[src/rtl/instruction_fetch.sv]
// Fetch stage: owns the PC, drives a synchronous-read instruction memory, buffers
// returned words in a 2-entry queue toward decode and handles redirects via a return-address stack.
module instruction_fetch #(
    parameter int ADDR_W = 10,
    parameter int INSTR_W = 19,
    parameter int STACK_DEPTH = 8,
    parameter logic [ADDR_W-1:0] RESET_PC = '0
) (
    input  logic                               clk,
    input  logic                               rst_n,
    output logic                               imem_en,
    output logic [ADDR_W-1:0]                  imem_addr,
    input  logic [INSTR_W-1:0]                 imem_rdata,
    output logic [INSTR_W-1:0]                 instr_out,
    output logic [ADDR_W-1:0]                  instr_pc,
    output logic                               instr_valid,
    input  logic                               instr_ready,
    input  logic                               redirect_valid,
    input  logic [ADDR_W-1:0]                  redirect_pc,
    input  logic [ADDR_W-1:0]                  redirect_target,
    input  logic                               call,
    input  logic                               ret,
    output logic [$clog2(STACK_DEPTH+1)-1:0]   stack_depth,
    output logic                               stack_overflow,
    output logic                               stack_underflow
);
    localparam int DEPTH_W = $clog2(STACK_DEPTH + 1);
    localparam int IDX_W = (STACK_DEPTH > 1) ? $clog2(STACK_DEPTH) : 1;

    // Handshake: a word moves to decode on a rising edge where instr_valid && instr_ready,
    // except in a redirect cycle, where the presented word is dropped instead.
    logic [ADDR_W-1:0]  pc;
    logic [ADDR_W-1:0]  fetch_pc;
    logic               inflight;
    logic [1:0]         q_count;
    logic               q_rd;
    logic               q_wr;
    logic [INSTR_W-1:0] q_data [2];
    logic [ADDR_W-1:0]  q_pc [2];
    logic [ADDR_W-1:0]  ras [STACK_DEPTH];

    logic               transfer;
    logic               issue;
    logic               push;
    logic               pop;
    logic               is_call;
    logic               is_ret;
    logic               stack_full;
    logic               stack_empty;
    logic [IDX_W-1:0]   push_idx;
    logic [IDX_W-1:0]   top_idx;
    logic [ADDR_W-1:0]  target;

    assign instr_valid = (q_count != 2'd0);
    assign instr_out   = q_data[q_rd];
    assign instr_pc    = q_pc[q_rd];
    assign imem_addr   = pc;

    assign transfer = instr_valid && instr_ready;
    // Outstanding work (queued + in flight) never exceeds the two queue slots.
    assign issue    = !redirect_valid && (((q_count + {1'b0, inflight}) < 2'd2) || transfer);
    assign imem_en  = rst_n && issue;
    assign push     = inflight && !redirect_valid;
    assign pop      = transfer && !redirect_valid;

    assign is_call     = redirect_valid && call;
    assign is_ret      = redirect_valid && ret && !call;
    assign stack_full  = (stack_depth == DEPTH_W'(STACK_DEPTH));
    assign stack_empty = (stack_depth == '0);
    assign push_idx    = IDX_W'(stack_depth);
    assign top_idx     = IDX_W'(stack_depth - DEPTH_W'(1));

    always_comb begin
        target = redirect_target;
        if (is_ret) begin
            target = stack_empty ? RESET_PC : ras[top_idx];
        end
    end

    always_ff @(posedge clk or negedge rst_n) begin
        if (!rst_n) begin
            pc              <= RESET_PC;
            fetch_pc        <= '0;
            inflight        <= 1'b0;
            q_count         <= 2'd0;
            q_rd            <= 1'b0;
            q_wr            <= 1'b0;
            q_data[0]       <= '0;
            q_data[1]       <= '0;
            q_pc[0]         <= '0;
            q_pc[1]         <= '0;
            stack_depth     <= '0;
            stack_overflow  <= 1'b0;
            stack_underflow <= 1'b0;
        end else begin
            // A fetch issued in a redirect cycle never happens, so clearing inflight marks stale data.
            inflight <= issue;
            if (issue) begin
                fetch_pc <= pc;
                pc       <= pc + ADDR_W'(1);
            end
            if (redirect_valid) begin
                pc      <= target;
                q_count <= 2'd0;
                q_rd    <= 1'b0;
                q_wr    <= 1'b0;
            end else begin
                if (push) begin
                    q_data[q_wr] <= imem_rdata;
                    q_pc[q_wr]   <= fetch_pc;
                    q_wr         <= ~q_wr;
                end
                if (pop) begin
                    q_rd <= ~q_rd;
                end
                q_count <= q_count + {1'b0, push} - {1'b0, pop};
            end
            if (is_call) begin
                if (stack_full) stack_overflow <= 1'b1;
                else            stack_depth <= stack_depth + DEPTH_W'(1);
            end
            if (is_ret) begin
                if (stack_empty) stack_underflow <= 1'b1;
                else             stack_depth <= stack_depth - DEPTH_W'(1);
            end
        end
    end

    always_ff @(posedge clk) begin
        if (is_call && !stack_full) begin
            ras[push_idx] <= redirect_pc + ADDR_W'(1);
        end
    end
endmodule

[config.mk]
export PLATFORM = asap7
export DESIGN_NAME = instruction_fetch
export DESIGN_NICKNAME = d
export VERILOG_FILES = /design/src/rtl/instruction_fetch.sv
export SDC_FILE = /design/constraint.sdc
export NUM_CORES = 1
export LEC_CHECK = 0
export ABC_AREA = 1
export BUFFER_PORTS_ARGS = -buffer_cell BUFx3_ASAP7_75t_R
export CORE_MARGIN = 2
export CORE_UTILIZATION = 54
export CORNER = BC
export DETAILED_ROUTE_END_ITERATION = 10
export PLACE_DENSITY = 0.83
export RECOVER_POWER = 50
export SYNTH_ARGS = -nofsm -noshare
export SYNTH_HDL_FRONTEND = slang
export SYNTH_SLANG_ARGS = --single-unit
[constraint.sdc]
# times in ps, capacitances in fF
create_clock -name clk -period 180 [get_ports clk]
set_input_delay 9 -clock clk [delete_from_list [all_inputs] [get_ports clk]]
set_output_delay 9 -clock clk [all_outputs]
set_load 10 [all_outputs]
==> results of run 1 <==
## worst max path at each step
stage / end / slack [ps]
after global routing: imem_en / -47
after CTS: imem_en / -37
after floorplan: ras[6][7] / -22
final: imem_en / -41
after global placement: imem_addr[9] / -7
after detailed placement: imem_addr[6] / -11
## metrics by stage
step	area, sq um	hold slack (ps)
after floorplan	130	-7.90
after global placement	144	13.1
after detailed placement	144	13.0
after CTS	168	0.351
after global routing	172	-0.530
final	172	-0.603
## flip-flops by register name, indices dropped and copies added, names as in the netlist
register,flops
stack_depth,4
fetch_pc,10
q_pc,20
stack_overflow,1
inflight,1
imem_addr,10
q_rd,1
stack_underflow,1
q_data,38
ras,80
q_count,2
q_wr,1
## power groups by stage
stage               sequential, mW  combinational (mW)  clock [mW]
finish                        2.83                4.03        1.49
global route                  2.86                4.15        1.52
CTS                           2.77                3.85        1.48
detailed placement            2.79                3.43           0
global placement              2.79                3.40           0
floorplan                     2.75                2.76           0
## final cells by class
type / instances / area, sq um
Timing Repair inverter: 2 / 0.190
Sequential cell: 169 / 57.1
Multi-Input combinational cell: 583 / 62.0
Inverter: 121 / 6.01
Tie cell: 89 / 3.89
Tap cell: 110 / 3.21
Fill cell: 783 / 52.5
Clock buffer: 22 / 4.90
Timing Repair Buffer: 326 / 32.1
Clock inverter: 10 / 2.62
## metal layers
| layer | track usage, % | wire length, microns |
|---|---|---|
| M7 | 0 | 0 |
| M6 | 0 | 1 |
| M5 | 2.07 | 106 |
| M4 | 2.44 | 354 |
| M3 | 23.1 | 1870 |
| M2 | 21.2 | 1050 |
## Yosys cell counts
cell         number  area, sq um
OA21x2           38         3.88
AOI21x1          33         3.85
OAI22x1          15         2.19
NOR2x2            1        0.146
BUFx6f            3        0.437
AND3x1           38         3.32
NOR2x1          126         11.0
OA211x2           1        0.117
AO221x1           1        0.146
NAND2x1          60         5.25
AND4x1            1        0.102
XNOR2x2           4        0.642
NOR3x2            1        0.292
BUFx4f            1        0.117
NAND2x2           3        0.437
BUFx3             5        0.437
NOR3x1            6        0.962
BUFx12f           3        0.787
AND2x4            3        0.437
XOR2x2           11         1.76
INVx1           112         4.90
INVx5             2        0.204
BUFx2            35         2.55
AOI22x1           4        0.583
AO21x2            2        0.204
OR4x1             3        0.306
DFFHQNx1         80         23.3
OR2x2             1       0.0875
INVx3             1       0.0729
AND2x2           16         1.40
AO32x1            1        0.117
NAND3x1           2        0.321
INVx2             6        0.350
DFFASRHQNx1      89         33.7
OR3x1             7        0.612
AO22x1           20         2.62
TIEHIx1           1       0.0437
AO21x1          151         13.2
OAI21x1          34         3.97
## kinds of logic after synthesis
logic type | Yosys count | synth area share [%]
other cells | 1 | 0.0350
buf+inv | 168 | 7.89
simple gates | 268 | 19.8
compound gates | 300 | 24.7
flops | 169 | 45.7
xor+xnor | 15 | 1.93
## worst reg2reg max path: cells and delay by family, from the launching register on
kind	cells	stage delay, ps
flops	1	47
compound gates	1	12
simple gates	6	86
buf+inv	3	47
## repair_timing
item | 4_1_cts | 5_1_grt
hold buffers | 132 | 1
pin swaps | 31 | 41
endpoints found under the setup margin | 89 | 141
cloned | 8 | 5
gates resized for setup | 133 | 76
setup buffers | 13 | 8
endpoints found under the hold margin | 220 | 1
==> metrics.md, run 1 <==
| Metric | Value |
|---|---|
| DR DRC count | `0` |
| Worst Hold Endpoint | `imem_addr[8]` |
| CTS tree | `done` |
| Worst-path maximum fanout | `3` |
| Critical Path Max Stage Delay | `56 ps` |
| Die Area | `369 sq um` |
| Max Cap Violations | `0` |
| Starting Density | `55.6%` |
| Routed via count | `10,225` |
| Die height | `19.2 microns` |
| Layout Cells excl Fill | `1,432` |
| PnR worst setup slack | `-40.7 ps` |
| Vias in the first global route | `9,163` |
| Worst hold path class | `input pin to flop` |
| Switching pwr | `3.32 mW` |
| Remaining antenna violation count after routing | `0` |
| Vias per cell | `7.14` |
| Cell count after synthesis | `921` |
| Worst path arrival time | `212 ps` |
| Part of the power in the clock network | `17.8%` |
| Largest net degree at the start of global routing | `80` |
| Status | `finished with violations` |
| Most frequent cells in the layout | `150 x AO21x1, 138 x BUFx2, 105 x BUFx3` |
| First-pass GRT wire length | `4.85 mm` |
| Routability Congestion | `0.594` |
| Static leakage power | `100 nW` |
| First-pass DRT Iterations | `4` |
| Commonest non-fill, non-tap cell in the layout | `AO21x1` |
| Crit share post-route | `123%` |
| Hold Violations, Final | `1` |
| Worst hold start | `redirect_target[8]` |
| Post-synth design cell area | `125 sq um` |
| Critical Path Sink Type | `output port` |
| Layout cell share with drive strength beyond 1 | `39.7%` |
| FP Rows | `55` |
| Internal Power | `5.04 mW` |
| FF-to-FF End | `ras[4][3]` |
| Layout Skew | `7.20 ps` |
| Slew Viols, Final | `0` |
| R2R Path Start | `stack_depth[0]` |
| Worst-Skew Late Latency | `66 ps` |
| Routed WL | `3.38 mm` |
| TritonCTS buffer count | `17` |
| Failing checks | `hold timing, setup timing` |
| Synthesis-stage register bit count | `169` |
| Synth Area per Inst | `0.136 sq um` |
| Hold Slack | `-0.603 ps` |
| # clock sinks | `169` |
| Die width | `19.2 microns` |
| Final core occ | `76.6%` |
| WS Path Type | `flop to output port` |
| R2R depth | `10` |
| Port Buffers | `91` |
| Pwr Total | `8.35 mW` |
| Grt total ovfl | `0` |
| Fmax | `4530 MHz` |
| Area grow syn2layout | `37.7%` |
| Setup tns final | `-1571 ps` |
| Comb pwr share | `48.3%` |
| Crit path depth | `5` |
| Clk slew on worst S/H paths | `17 ps` |
| Rel. slew slack | `16.3%` |
| DR iter-0 viols | `200` |
| Diode count | `0` |
| Global Route Usage Sum | `10.1%` |
| Worst-path cell chain | `NOR2x1 > XOR2x2 > NAND2x1 > AND3x1 > BUFx6f` |
| Seq pwr share | `33.9%` |
| Layout Nets | `1,354` |
| R2r setup slk | `-22 ps` |
| Buf+Inv Stages, Crit Path | `1` |
| Cell variety after synth | `39` |
| Worst Tran Pin Value | `268 ps` |
| Hold Path Cell Cnt | `7` |
| Final setup fails | `101` |
| Tmin final | `221 ps` |
| Register area share after synthesis | `45.7%` |
| Root Driver | `BUFx4` |
| Delay-heaviest family, CP | `flip-flops` |
| Post-Place Setup Slack | `-11.0 ps` |
| IO Pins | `92` |
| Switching portion of total power | `39.7%` |
| Hpwl dp | `1.91 mm` |
| Pwr Density | `48,600 nW/um^2` |
| Max IR drop VDD | `18.7 mV` |
| Drt wl/cell | `2.36 microns` |
| Startpoint Class | `flop` |
| Crit path max-delay cell type | `DFFASRHQNx1` |
| Htree depth | `4` |
| Placed Cells | `1,234` |
| WP data required | `171 ps` |
| RSZ-0062 raised after global routing | `true` |
| Synth warnings | `1` |
| Crit. Startpoint | `q_count[0]` |
| CORE AREA | `225 sq um` |
| CTS max path bufs | `2` |
(Power assumes the default switching activity.)
==> run 2, diff against run 1 <==
--- a/config.mk
+++ b/config.mk
@@ -8,10 +8,10 @@
 export ABC_AREA = 1
 export BUFFER_PORTS_ARGS = -buffer_cell BUFx3_ASAP7_75t_R
 export CORE_MARGIN = 2
-export CORE_UTILIZATION = 54
+export CORE_UTILIZATION = 60
 export CORNER = BC
 export DETAILED_ROUTE_END_ITERATION = 10
-export PLACE_DENSITY = 0.83
+export PLACE_DENSITY = 0.87
 export RECOVER_POWER = 50
 export SYNTH_ARGS = -nofsm -noshare
 export SYNTH_HDL_FRONTEND = slang
==> constraint.sdc (replaced) <==
# times in ps, capacitances in fF
create_clock -name clk -period 271 [get_ports clk]
set_input_delay 13.55 -clock clk [delete_from_list [all_inputs] [get_ports clk]]
set_output_delay 13.55 -clock clk [all_outputs]
set_load 10 [all_outputs]
==> metrics.md, run 2 (same netlist as run 1, synthesis figures left out) <==
| Metric | Value |
|---|---|
| Status | `completed (was finished with violations)` |
| Pwr Density | `32,700 nW/um^2 (was 48,600 nW/um^2)` |
| Hold Violations, Final | `0 (was 1)` |
| Max Cap Violations | `0 (unchanged)` |
| Register area | `57.1 sq um (unchanged)` |
| Post-DP Area | `137 sq um (was 144 sq um)` |
| Crit share post-route | `97.4%` |
| Die Area | `340 sq um (was 369 sq um)` |
| TritonCTS buffer count | `17 (unchanged)` |
| Post-CTS setup buffer count | `0 (was 13)` |
| M4 WL | `265 microns (was 354 microns)` |
| Drt wl/cell | `2.04 microns (was 2.36 microns)` |
| Top reg by flops | `ras (unchanged)` |
| Starting Density | `62.0% (was 55.6%)` |
| Clk slew on worst S/H paths | `14 ps (was 17 ps)` |
| Worst-Skew Late Latency | `66 ps (about the same)` |
| Vias in the first global route | `8,530 (was 9,163)` |
| Routability Congestion | `0.580 (was 0.594)` |
| Tmin final | `264 ps` |
| Multi-input logic area | `57.9 sq um (was 62.0 sq um)` |
| Fill count | `888 (was 783)` |
| Global Route Usage Sum | `9.69% (was 10.1%)` |
| Crit path max-delay cell type | `DFFASRHQNx1 (unchanged)` |
| Remaining antenna violation count after routing | `0 (unchanged)` |
| Grt total ovfl | `0 (unchanged)` |
| Layout cell share with drive strength beyond 1 | `29.5% (was 39.7%)` |
| WS Path Type | `flop to flop (was flop to output port)` |
| Routed via count | `9,303 (was 10,225)` |
| Largest net degree at the start of global routing | `90 (was 80)` |
| CTS resizes | `0 (was 133)` |
| Critical Path Max Stage Delay | `58 ps (was 56 ps)` |
| Slew Viols, Final | `0 (unchanged)` |
| RSZ-0062 raised after global routing | `false (was true)` |
| Rel. slew slack | `9.30% (was 16.3%)` |
| Worst-path cell chain | `BUFx3 > NOR2x1 > INVx1 > OAI22x1 > NOR3x1 > OAI21x1 > AOI21x1 > BUFx2 > AOI21x1 > BUFx2 (was NOR2x1 > XOR2x2 > NAND2x1 > AND3x1 > BUFx6f)` |
| FP Rows | `52 (was 55)` |
| First-pass DRT Iterations | `4 (unchanged)` |
| Worst path arrival time | `315 ps (was 212 ps)` |
| Vias per cell | `6.93 (was 7.14)` |
| CTS max path bufs | `2 (unchanged)` |
| Area grow syn2layout | `22.5% (was 37.7%)` |
| Setup tns final | `0 ps (was -1571 ps)` |
| Diode count | `0 (unchanged)` |
| WP data required | `322 ps (was 171 ps)` |
| Commonest non-fill, non-tap cell in the layout | `BUFx2 (was AO21x1)` |
| Die height | `18.4 microns (was 19.2 microns)` |
| IO Pins | `92 (unchanged)` |
| Delay-heaviest family, CP | `buffers and inverters (was flip-flops)` |
| Worst hold path class | `input pin to flop (unchanged)` |
| CTS Hold Bufs | `127 (was 132)` |
| Die width | `18.4 microns (was 19.2 microns)` |
| Top flop regs | `ras x80, q_data x38, q_pc x20 (unchanged)` |
| CTS tree | `done (unchanged)` |
| Static leakage power | `80.3 nW (was 100 nW)` |
| CORE AREA | `202 sq um (was 225 sq um)` |
| Design Area, Final | `153 sq um (was 172 sq um)` |
| Worst Tran Pin Value | `290 ps (was 268 ps)` |
| DR DRC count | `0 (unchanged)` |
| Port Buffers | `91 (unchanged)` |
| WL M2 | `929 microns (was 1.05 mm)` |
| Final setup fails | `0 (was 101)` |
| Buf+Inv Stages, Crit Path | `4 (was 1)` |
| DR iter-0 viols | `234 (was 200)` |
| Layout Cells excl Fill | `1,343 (was 1,432)` |
| Critical Path Sink Type | `flop (was output port)` |
| Root Driver | `BUFx4 (unchanged)` |
| Routed WL | `2.74 mm (was 3.38 mm)` |
| Layout Skew | `5.87 ps (was 7.20 ps)` |
| M3 wire length | `1.46 mm (was 1.87 mm)` |
| Startpoint Class | `flop (unchanged)` |
| Placed Cells | `1,177 (was 1,234)` |
| Htree depth | `4 (unchanged)` |
| Worst-path maximum fanout | `10 (was 3)` |
| First-pass GRT wire length | `4.35 mm (was 4.85 mm)` |
| Max reg flops | `80 (unchanged)` |
| Most frequent cells in the layout | `155 x BUFx2, 151 x AO21x1, 127 x NOR2x1 (was 150 x AO21x1, 138 x BUFx2, 105 x BUFx3)` |
| Fmax | `3790 MHz` |
| # clock sinks | `169 (unchanged)` |
| Hpwl dp | `1.79 mm (was 1.91 mm)` |
| Max IR drop VDD | `10.5 mV (was 18.7 mV)` |
| Layout Nets | `1,271 (was 1,354)` |
run 2: changes by cell type in the layout (fill, tap and decap cells not counted), sizes merged:
cell	change
BUF	-80
CKINVDC	-6
INV	+3
run 2: worst reg2reg max path, delay by kind of cell, from the launching register on:
kind	cells	stage delay, ps
AND/OR/NAND/NOR	2	43
AO/OA/AOI/OAI	4	50
buffers and inverters	4	101
flip-flops	1	58
run 2: cell type report:
class / count / share of cell area, %
Sequential cell: 169 / 37.3
Clock inverter: 9 / 0.695
Clock buffer: 23 / 3.44
Inverter: 121 / 3.61
Tie cell: 89 / 2.54
Multi-Input combinational cell: 583 / 37.8
Tap cell: 104 / 1.98
Timing Repair Buffer: 245 / 12.6
run 2: path summary, 6_finish.rpt:
kind                                          from              end  cells after the start  slack, ps
max in group asynchronous                    rst_n      fetch_pc[8]                      5        147
worst max-delay path                stack_depth[1]     imem_addr[8]                     10          7
worst min register to register     stack_underflow  stack_underflow                      1         38
min in group asynchronous                    rst_n        q_data[0]                      5         67
worst max register to register      stack_depth[1]     imem_addr[8]                     10          7
worst min-delay path            redirect_target[9]     imem_addr[9]                      7          2
run 2: per-layer routing:
layer	share of wire (%)	GRT usage, %	vias up
M1	-	-	3531
M2	34	20.9	5067
M3	53	21.0	607
M4	9.7	2.55	96
M5	3.1	2.54	2
M6	0	0	0
M7	0	0	-
run 2: report_power, final:
group	switching (mW)	total, mW	internal (mW)
Combinational	1.28	2.19	0.902
Sequential	0.265	1.84	1.57
Clock	0.393	0.971	0.578
run 2: through the flow:
step                hold WS, ps  total power, mW  util (%)  worst slack (ps)
CTS                       0.120             4.99      75.9              10.6
global placement           29.9             3.93      68.1              37.9
finish                     2.01             5.00      75.9              7.06
floorplan                 -3.35             3.64         -              46.6
global route            -0.0541             5.13      75.9              2.06
detailed placement         30.0             3.95      68.1              35.4
==> run 3, diff against run 2 <==
--- a/config.mk
+++ b/config.mk
@@ -11,6 +11,7 @@
 export CORE_UTILIZATION = 60
 export CORNER = BC
 export DETAILED_ROUTE_END_ITERATION = 10
+export MAX_ROUTING_LAYER = M5
 export PLACE_DENSITY = 0.87
 export RECOVER_POWER = 50
 export SYNTH_ARGS = -nofsm -noshare
==> metrics.md, run 3 (same netlist as run 1, synthesis figures left out) <==
| Metric | Value |
|---|---|
| Final setup fails | `0 (unchanged)` |
| Pwr Total | `4.89 mW (was 5.00 mW)` |
| Layout Nets | `1,264 (was 1,271)` |
| Tmin final | `256 ps (was 264 ps)` |
| R2R Path Start | `stack_depth[1] (unchanged)` |
| Top flop regs | `ras x80, q_data x38, q_pc x20 (unchanged)` |
| Worst-Skew Late Latency | `63 ps (was 66 ps)` |
| Routed WL | `2.65 mm (was 2.74 mm)` |
| WS Path Type | `flop to flop (unchanged)` |
| Worst Tran Pin Value | `293 ps (was 290 ps)` |
| Die height | `18.4 microns (unchanged)` |
| Crit share post-route | `94.6% (was 97.4%)` |
| Remaining antenna violation count after routing | `0 (unchanged)` |
| Layout cell share with drive strength beyond 1 | `29.2% (was 29.5%)` |
| Global Route Usage Sum | `12.3% (was 9.69%)` |
| Startpoint Class | `flop (unchanged)` |
| WL M2 | `892 microns (was 929 microns)` |
| M4 WL | `263 microns (was 265 microns)` |
| Root Driver | `BUFx4 (unchanged)` |
| Vias in the first global route | `8,646 (was 8,530)` |
| Htree depth | `4 (unchanged)` |
| TritonCTS buffer count | `17 (unchanged)` |
| Largest net degree at the start of global routing | `90 (unchanged)` |
| First-pass DRT Iterations | `4 (unchanged)` |
| Drt wl/cell | `1.98 microns (was 2.04 microns)` |
| Post-Place Setup Slack | `34.5 ps (was 35.4 ps)` |
| Hpwl dp | `1.80 mm (was 1.79 mm)` |
| Grt total ovfl | `0 (unchanged)` |
| DR DRC count | `0 (unchanged)` |
| Vias per cell | `6.75 (was 6.93)` |
| CORE AREA | `202 sq um (unchanged)` |
| CTS max path bufs | `2 (unchanged)` |
| Layout Skew | `4.09 ps (was 5.87 ps)` |
| DR iter-0 viols | `220 (was 234)` |
| Routability Congestion | `0.639 (was 0.580)` |
| IO Pins | `92 (unchanged)` |
| Final core occ | `75.3% (was 75.9%)` |
| M3 wire length | `1.40 mm (was 1.46 mm)` |
| Status | `completed (unchanged)` |
| Worst path arrival time | `304 ps (was 315 ps)` |
| Clk slew on worst S/H paths | `13 ps (was 14 ps)` |
| Worst-path maximum fanout | `14 (was 10)` |
| Post-CTS setup buffer count | `0 (unchanged)` |
| Die width | `18.4 microns (unchanged)` |
| Slew Viols, Final | `0 (unchanged)` |
| Commonest non-fill, non-tap cell in the layout | `AO21x1 (was BUFx2)` |
| Routed via count | `9,021 (was 9,303)` |
| Die Area | `340 sq um (unchanged)` |
| First-pass GRT wire length | `4.23 mm (was 4.35 mm)` |
| Rel. slew slack | `8.38% (was 9.30%)` |
| Critical Path Sink Type | `flop (unchanged)` |
| WP data required | `319 ps (was 322 ps)` |
| Starting Density | `62.0% (unchanged)` |
| Port Buffers | `91 (unchanged)` |
| Fmax | `3900 MHz (was 3790 MHz)` |
| Max reg flops | `80 (unchanged)` |
| # clock sinks | `169 (unchanged)` |
| Max IR drop VDD | `10.3 mV (was 10.5 mV)` |
| Top reg by flops | `ras (unchanged)` |
| Worst hold start | `redirect_target[2] (was redirect_target[9])` |
| Area grow syn2layout | `21.5% (was 22.5%)` |
| Static leakage power | `79.1 nW (was 80.3 nW)` |
| R2r setup slk | `15 ps (was 7 ps)` |
| PnR worst setup slack | `14.7 ps (was 7.06 ps)` |
| CTS tree | `done (unchanged)` |
| Diode count | `0 (unchanged)` |
| Crit. Startpoint | `stack_depth[1] (unchanged)` |
| Hold Violations, Final | `0 (unchanged)` |
| Max Cap Violations | `0 (unchanged)` |
| Setup tns final | `0 ps (unchanged)` |
| Most frequent cells in the layout | `151 x AO21x1, 149 x BUFx2, 127 x NOR2x1 (was 155 x BUFx2, 151 x AO21x1, 127 x NOR2x1)` |
| FP Rows | `52 (unchanged)` |
| RSZ-0062 raised after global routing | `false (unchanged)` |
| Worst hold path class | `input pin to flop (unchanged)` |
| Pwr Density | `32,200 nW/um^2 (was 32,700 nW/um^2)` |
[run 3: final cells by class]
type	instances	area, sq um
Multi-Input combinational cell	583	57.9
Sequential cell	169	57.1
Fill cell	875	49.9
Timing Repair Buffer	238	18.7
Inverter	121	5.54
Clock buffer	20	4.32
Tie cell	89	3.89
Tap cell	104	3.03
Clock inverter	12	1.31
[run 3: timing repair]
| action | in CTS | in global routing |
|---|---|---|
| resized for setup | 0 | 1 |
| endpoints found under the hold margin | 203 | 12 |
| hold buffers | 125 | 2 |
| setup endpoints to repair | 0 | 1 |
[run 3: routing by layer]
metal / vias to the layer above / share of wire, % / track usage (%)
M4: 72 / 9.9 / 2.31
M2: 4848 / 34 / 19.7
M6: 0 / 0 / -
M7: - / 0 / -
M5: 0 / 3.2 / 2.62
M1: 3517 / - / -
M3: 584 / 53 / 20.9
[run 3: power breakdown]
group	leakage (nW)	switching (mW)	internal, mW
clock	5.00	0.390	0.480
combinational	51.4	1.28	0.899
sequential	22.6	0.266	1.57
[run 3: critical path, stage by stage (launching register included)]
cell,delay [ps]
DFFASRHQNx1,58
NAND2x2,29
XOR2x2,46
INVx2,32
OAI21x1,11
OAI21x1,12
AOI21x1,8
BUFx2,16
AOI21x1,8
BUFx2,13
[run 3: path summary, 6_finish.rpt]
kind,to,depth (start not counted)
setup reg to reg,imem_addr[8],9
min in group asynchronous,q_data[21],6
hold / removal,imem_addr[2],6
hold reg to reg,stack_underflow,1
max in group asynchronous,imem_addr[2],6
setup / recovery,imem_addr[8],9
[run 3: stage by stage]
| step | hold slack, ps | std cells | area [sq um] |
|---|---|---|---|
| 2_1_floorplan | -3.35 | 1009 | 129 |
| 3_3_place_gp | 29.9 | 1177 | 137 |
| 3_5_place_dp | 30.1 | 1177 | 137 |
| 4_1_cts | 0.352 | 1334 | 152 |
| 5_1_grt | 0.00582 | 1336 | 152 |
| 6_report | 1.97 | 1336 | 152 |
